<file path="src/rtl/fft_pkg.sv">
// Shared FFT helpers: stage geometry and a constant-foldable clog2.
package fft_pkg;
  function automatic int clog2(input int v);
    int r;
    r = 0;
    for (int i = 0; i < 32; i++)
      if ((1 << r) < v) r++;
    return r;
  endfunction

  // Distance between butterfly partners in a DIF stage.
  function automatic int half_len(input int total_stages, input int stage);
    return 1 << (total_stages - stage - 1);
  endfunction
endpackage

</file>
<file path="src/rtl/sdp_ram.sv">
// Simple dual-port RAM, registered read; only the read register is reset.
module sdp_ram import fft_pkg::*; #(
  parameter int W = 20,
  parameter int D = 4
) (
  input  logic                clk,
  input  logic                rst_n,
  input  logic                we,
  input  logic [clog2(D)-1:0] waddr,
  input  logic [W-1:0]        wdata,
  input  logic                re,
  input  logic [clog2(D)-1:0] raddr,
  output logic [W-1:0]        rdata
);
  logic [W-1:0] mem [D];

  always_ff @(posedge clk) begin
    if (we) mem[waddr] <= wdata;
  end

  always_ff @(posedge clk) begin
    if (!rst_n)  rdata <= '0;
    else if (re) rdata <= mem[raddr];
  end
endmodule

</file>
<file path="src/rtl/dif_pair_gather.sv">
// Buffers the first half of each frame and pairs it with the second half
// so a DIF butterfly sees (x[n], x[n+HALF]) one cycle after x[n+HALF] arrives.
module dif_pair_gather import fft_pkg::*; #(
  parameter int IN_W         = 10,
  parameter int STAGE        = 0,
  parameter int TOTAL_STAGES = 8
) (
  input  logic            mclk,
  input  logic            i_init_n,
  input  logic            i_vld,
  input  logic            i_sof,
  input  logic [IN_W-1:0] i_I,
  input  logic [IN_W-1:0] i_Q,
  output logic            o_vld,
  output logic            o_sop,
  output logic [IN_W-1:0] o_LI,
  output logic [IN_W-1:0] o_LQ,
  output logic [IN_W-1:0] o_RI,
  output logic [IN_W-1:0] o_RQ,
  output logic            o_sync_err
);
  localparam int HALF  = half_len(TOTAL_STAGES, STAGE);
  localparam int IDX_W = clog2(2 * HALF);

  logic [IDX_W-1:0]  idx, eff_idx;
  logic              sof_hit, wr_en, rd_en, first_pair;
  logic [2*IN_W-1:0] wdata, rdata;

  // A frame start always realigns to slot 0, whatever idx says.
  always_comb begin
    sof_hit    = i_vld & i_sof;
    eff_idx    = sof_hit ? '0 : idx;
    wr_en      = i_init_n & i_vld & ~eff_idx[IDX_W-1];
    rd_en      = i_init_n & i_vld &  eff_idx[IDX_W-1];
    first_pair = (eff_idx == IDX_W'(HALF));
    wdata      = {i_I, i_Q};
  end

  generate
    if (HALF > 1) begin : g_ram
      localparam int AW = clog2(HALF);
      sdp_ram #(.W(2 * IN_W), .D(HALF)) u_ram (
        .clk   (mclk),
        .rst_n (i_init_n),
        .we    (wr_en),
        .waddr (eff_idx[AW-1:0]),
        .wdata (wdata),
        .re    (rd_en),
        .raddr (eff_idx[AW-1:0]),
        .rdata (rdata)
      );
    end else begin : g_reg
      logic [2*IN_W-1:0] hold;
      always_ff @(posedge mclk) begin
        if (wr_en) hold <= wdata;
        if (!i_init_n)  rdata <= '0;
        else if (rd_en) rdata <= hold;
      end
    end
  endgenerate

  assign o_LI = rdata[2*IN_W-1:IN_W];
  assign o_LQ = rdata[IN_W-1:0];

  always_ff @(posedge mclk) begin
    if (!i_init_n) begin
      idx        <= '0;
      o_vld      <= 1'b0;
      o_sop      <= 1'b0;
      o_sync_err <= 1'b0;
      o_RI       <= '0;
      o_RQ       <= '0;
    end else begin
      if (i_vld) idx <= eff_idx + IDX_W'(1);
      o_vld      <= rd_en;
      o_sop      <= rd_en & first_pair;
      o_sync_err <= sof_hit & (idx != '0);
      if (rd_en) begin
        o_RI <= i_I;
        o_RQ <= i_Q;
      end
    end
  end
endmodule

</file>
<file path="config.mk">
export PLATFORM = ihp-sg13g2
export DESIGN_NAME = dif_pair_gather
export DESIGN_NICKNAME = d
export VERILOG_FILES = /design/src/rtl/fft_pkg.sv /design/src/rtl/sdp_ram.sv /design/src/rtl/dif_pair_gather.sv
export SDC_FILE = /design/constraint.sdc
export NUM_CORES = 2
export LEC_CHECK = 0
export ABC_AREA = 1
export BUFFER_PORTS_ARGS = -buffer_cell sg13g2_buf_2
export CAP_MARGIN = 20
export CELL_PAD_IN_SITES_DETAIL_PLACEMENT = 1
export CELL_PAD_IN_SITES_GLOBAL_PLACEMENT = 1
export CORE_MARGIN = 17
export CORE_UTILIZATION = 30
export DETAILED_ROUTE_END_ITERATION = 7
export PLACE_DENSITY_LB_ADDON = 0.1
export SYNTH_ARGS = -nofsm -noshare
export SYNTH_HDL_FRONTEND = slang
export SYNTH_SLANG_ARGS = --single-unit
</file>
<file path="constraint.sdc">
create_clock -name mclk -period 1.6 [get_ports mclk]
set_input_delay 0.16 -clock mclk [delete_from_list [all_inputs] [get_ports mclk]]
set_output_delay 0.16 -clock mclk [all_outputs]
set_load 0.05 [all_outputs]
</file>
### After elaboration in Yosys (flattened, before gate mapping)

Memory sizes are Yosys's and may differ from the RTL's. A register that Yosys moved wholly into a read port is not among the register bits.
Index checks and enable logic that the tools add are counted.

* bits in registers: 31
* RAM bits: 2560
* input bits: 24
* memories: 1

Memories
* g_ram.u_ram.mem: depth 128, width 20, rd ports 1, clocked after memory_dff 1, write ports 1, line sdp_ram.sv:15 `logic [W-1:0] mem [D];`

* add/subtract/negate cells: 1
* equality and inequality tests: 1
* multiplexer cells: 3
* bitwise operators: 7
* reduce and logical (&&, ||, !) cells: 2

Operators by type and width (number)
* adder 8 x 1 -> 8 bit, second input constant: 1
* equality test 8 bit, second input constant: 1
* 2-to-1 mux 8 bit: 1
* nonzero test 8 bit: 1
* bitwise AND 1 bit: 6
* 2-to-1 mux 1 bit: 2
* zero test 1 bit: 1
* NOT 1 bit: 1

### Depth between registers and ports, before layout

* depth in word-level cells: 6
* mapped depth: 20

### Modules after synthesis

A second synthesis with hierarchy kept.

* cell total of the unflattened synthesis: 14986
* area total of the unflattened synthesis: 241640.0 µm²

Modules (own cells, without submodules)
* sdp_ram: times used 1, cells an instance 14822, area each 239052.6 µm²
* dif_pair_gather: times used 1, cells an instance 164, area each 2587.3 µm²

### Worst setup path before layout

OpenSTA, ideal clock, no wires.

* path kind: reg2reg
* start: register idx[1]
* end: memory g_ram.u_ram.mem[73][12]
* setup time: 126 ps
* arrival: 1327 ps
* data required time: 1474 ps
* slack: 146 ps
* cell stages (with the launch flop): 17
* clock period less this slack: 1454 ps
* path through: dfrbpq_1 -> buf_8 -> inv_8 -> buf_16 -> nand3_1 -> buf_4 -> buf_8 -> buf_16 -> nor2_2 -> nor2b_2 -> buf_4 -> buf_16 -> nand2_2 -> buf_4 -> buf_8 -> nand2_2 -> o21ai_1

* longest elaborated chain between the ends: 1

RTL lines
* start: declaration: line dif_pair_gather.sv:25 `logic [IDX_W-1:0] idx, eff_idx;`
* start signal: assignment: line dif_pair_gather.sv:74 `if (i_vld) idx <= eff_idx + IDX_W'(1);`
* 2-to-1 mux 8 bit: line dif_pair_gather.sv:32 `eff_idx = sof_hit ? '0 : idx;`
* end: declaration: line sdp_ram.sv:15

Every way passes these cells.

### Worst setup path after layout

* start: register idx[0]
* end: register g_ram.u_ram.rdata[0] (read register of g_ram.u_ram.mem)

* longest elaborated chain between the ends: 1

RTL lines
* 2-to-1 mux 8 bit: line dif_pair_gather.sv:32
* end: declaration: line sdp_ram.sv:13 `output logic [W-1:0] rdata`

Every way passes these cells.
A chain may end at the register's enable or synchronous reset.

==> impl_metrics.json <==
{
  "cp_common_cell": "nand2_1",
  "setup_viol": 2579,
  "ys_ff_latch": 2611,
  "nFillCells": 54658,
  "crit_slowest_cell": "buf_1",
  "place_congestion": 0.458,
  "rsz0062_at_grt": "true",
  "slowest_delay_ns": 0.30,
  "viasPerCell": 5.47,
  "clock_latency_ns": 0.53,
  "cp.required_ns": 2.02,
  "cts_sinks": 2611,
  "cp_max_fo": 7,
  "areaGrowthSynthToFinish_pct": 29.4,
  "coreArea_um2": 791000,
  "drv_fanout": 7,
  "worst_slew_pin_slew_ns": 0.486,
  "end_kind": "flop",
  "die_area_um2": 855000,
  "firstDrtPassIters": 5,
  "power_density_nw_per_um2": 522,
  "instances_no_fill": 19601,
  "maxSlewViolCount": 0,
  "layout_min_cycle_time_ns": 2.09,
  "pin_count": 67,
  "synth-seq-area-share": 0.538,
  "vias": 107234,
  "p_leak_nw": 30600,
  "tapCellCount": 0,
  "power_w": 0.161,
  "worst_slack_ns": -0.491,
  "rows": 235,
  "cts_buffers": 396,
  "critPathKind": "flop to flop",
  "place_hpwl_um": 557000,
  "start_util": 0.301,
  "nets": 19553,
  "fmax_ghz": 0.478,
  "status": "finished with violations",
  "antenna_left": 0,
  "yosysWarnings": 1,
  "grt_pass1_vias": 115071,
  "path_delay_family": "buffers and inverters",
  "final_layout_size_suffix_gt1_frac": 0.174,
  "drc": 0,
  "routedWlPerCell_um": 36.1,
  "ir_worst_vdd_mv": 59.9,
  "fp.dieW_um": 925,
  "min_path_type": "flop to flop",
  "synthDistinctLibCells": 30,
  "fin_util": 0.390,
  "root_buffer": "buf_16",
  "netlist_area_um2": 238000,
  "maxCapViolations": 0,
  "cp.arrival_ns": 2.51,
  "antenna_found_initial": 28,
  "overflow": 0,
  "h-tree-depth": 6,
  "report.final.hold_viol_count": 0,
  "clk_path_buf_depth": 4,
  "grt_pass1_wl_um": 986000,
  "finClkSkew_ns": 0.0228,
  "violations": "fanout limit, setup timing",
  "post-route-period-util": 1.31,
  "portBuffers": 66,
  "avgSynthCellArea_um2": 16.2,
  "path_cells": "buf_2 -> nor2_2 -> nand2_2 -> buf_8 -> buf_16 -> buf_8 -> buf_1 -> buf_1 -> nor2b_1 -> nor3_1 -> nand2_1 -> nand3_1 -> nand2_1 -> o21ai_1 -> buf_2 -> nand2_1 -> nor2_1 -> nor2_1",
  "cp-start-kind": "flop",
  "hold_ws_ns": 0.282,
  "synth_cells": 14698,
  "grt_start_max_net_pins": 17,
  "cp_num_buf_inv": 7,
  "dr.first_iter.drc_count": 4486,
  "grt_usage": 0.103,
  "die_y_um": 925,
  "relSlewSlack": 0.806,
  "dp.cells": 19012,
  "path_clk_slew_ns": 0.03,
  "tritoncts": "built",
  "drt_wl_total_um": 708000
}
==> worst paths after layout <==
path                                  endpoint                              start  cells after the start  slack, ns
max reg2reg  g_ram.u_ram.rdata[0]$_SDFFE_PN0P_                idx[0]$_SDFFE_PN0P_                     18      -0.49
min reg2reg  g_ram.u_ram.mem[121][3]$_DFFE_PP_  g_ram.u_ram.mem[121][3]$_DFFE_PP_                      2       0.28
min          g_ram.u_ram.mem[121][3]$_DFFE_PP_  g_ram.u_ram.mem[121][3]$_DFFE_PP_                      2       0.28
max          g_ram.u_ram.rdata[0]$_SDFFE_PN0P_                idx[0]$_SDFFE_PN0P_                     18      -0.49
==> area by class of cell <==
class / count / area (um2) / share of cell area
Sequential cell: 2611 / 128000 / 0.415
Tie cell: 2611 / 18900 / 0.0615
Timing Repair Buffer: 3241 / 51000 / 0.166
Multi-Input combinational cell: 10493 / 88400 / 0.287
Clock inverter: 1 / 7.26 / 0.0000236
Antenna cell: 15 / 81.6 / 0.000265
Inverter: 175 / 1050 / 0.00340
Clock buffer: 454 / 20600 / 0.0668
==> cell usage in the layout, fill, tap and decap left out <==
| cell type | count |
|---|---|
| a21oi_2 | 20 |
| dlygate4sd3_1 | 22 |
| nand3b_1 | 1 |
| buf_2 | 633 |
| a21o_1 | 3 |
| nor3_1 | 169 |
| nor2_1 | 528 |
| and2_1 | 6 |
| a221oi_1 | 2 |
| a21oi_1 | 276 |
| nand3_1 | 339 |
| dfrbpq_2 | 3 |
| o21ai_1 | 2706 |
| a22oi_1 | 61 |
| dfrbpq_1 | 2608 |
| buf_4 | 627 |
| nand4_1 | 76 |
| nand2_2 | 326 |
| nor2b_2 | 147 |
| inv_4 | 5 |
| inv_2 | 11 |
| nor2_2 | 167 |
| tiehi | 2611 |
| antennanp | 15 |
| nand2_1 | 4338 |
| buf_16 | 710 |
| nor2b_1 | 1292 |
| buf_1 | 979 |
| inv_1 | 156 |
| nand2b_1 | 1 |
| buf_8 | 724 |
| nor3_2 | 34 |
| inv_8 | 4 |
| nor4_2 | 1 |
==> what timing repair did <==
action	4_1_cts	5_1_grt
hold endpoints to repair	218	0
resized for setup	846	442
pin swaps	160	194
setup buffers	130	56
hold buffers	22	0
setup endpoints to repair	2589	2606
==> metal layers <==
layer / global-route usage / wire length [um] / vias to the layer above
Metal1: - / - / 56715
Metal2: 0.232 / 359000 / 49771
Metal3: 0.184 / 341000 / 740
Metal4: 0.000335 / 7670 / 8
Metal5: 0 / 486 / -
==> flip-flops by register name, indices dropped and copies added (netlist names) <==
name / count
g_ram.u_ram.mem: 2560
g_ram.u_ram.rdata: 20
o_RI: 10
o_RQ: 10
idx: 8
o_sop: 1
o_sync_err: 1
o_vld: 1
==> cells in the mapped netlist <==
master / n / area share
a21o_1: 3 / 0.00016
inv_4: 4 / 0.00018
a22oi_1: 61 / 0.0028
nor4_1: 1 / 0.000046
a21oi_1: 296 / 0.011
inv_1: 160 / 0.0037
buf_1: 313 / 0.0095
nand2b_1: 1 / 0.000038
a221oi_1: 2 / 0.00012
buf_8: 532 / 0.053
nor2_1: 669 / 0.020
buf_16: 10 / 0.0019
nand2_1: 4610 / 0.14
nand2_2: 54 / 0.0025
nor2b_1: 1435 / 0.055
inv_2: 8 / 0.00024
nand3_1: 339 / 0.013
nor2b_2: 4 / 0.00021
and2_1: 6 / 0.00023
nand4_1: 76 / 0.0035
nor2_2: 26 / 0.0012
nand3b_1: 1 / 0.000053
dfrbpq_1: 2611 / 0.54
inv_8: 3 / 0.00023
o21ai_1: 2706 / 0.10
tiehi: 1 / 0.000030
nor3_1: 200 / 0.0076
nor3_2: 3 / 0.00021
buf_2: 92 / 0.0035
buf_4: 471 / 0.029
==> cell families (layout without fill, tap and decap cells) <==
logic type,count (synthesis),after routing,share of synthesized area
simple gates,7425,7425,0.244
compound gates,3068,3068,0.118
flops,2611,2611,0.538
buf+inv,1593,3871,0.101
other cells,1,2626,0.0000305
==> worst reg2reg max path, delay by kind of cell, from the launching register on <==
family	cells	stage delay, ns
AND/OR/NAND/NOR	10	0.75
flip-flops	1	0.21
buffers and inverters	7	0.91
AO/OA/AOI/OAI	1	0.12
==> metrics by stage <==
stage          setup TNS [ns]  area [um2]  setup WS [ns]
4_1_cts               -613.86      304000         -0.582
6_report              -494.33      308000         -0.491
3_5_place_dp         -1808.57      277000          -1.52
5_1_grt               -903.46      308000         -0.676
2_1_floorplan               0      257000          0.146
3_3_place_gp         -1792.43      277000          -1.44
==> where the power goes <==
group,switching (W),internal [W]
Sequential,0.000205,0.0893
Combinational,0.00493,0.00300
Clock,0.0223,0.0411
(Power assumes the default switching activity.)
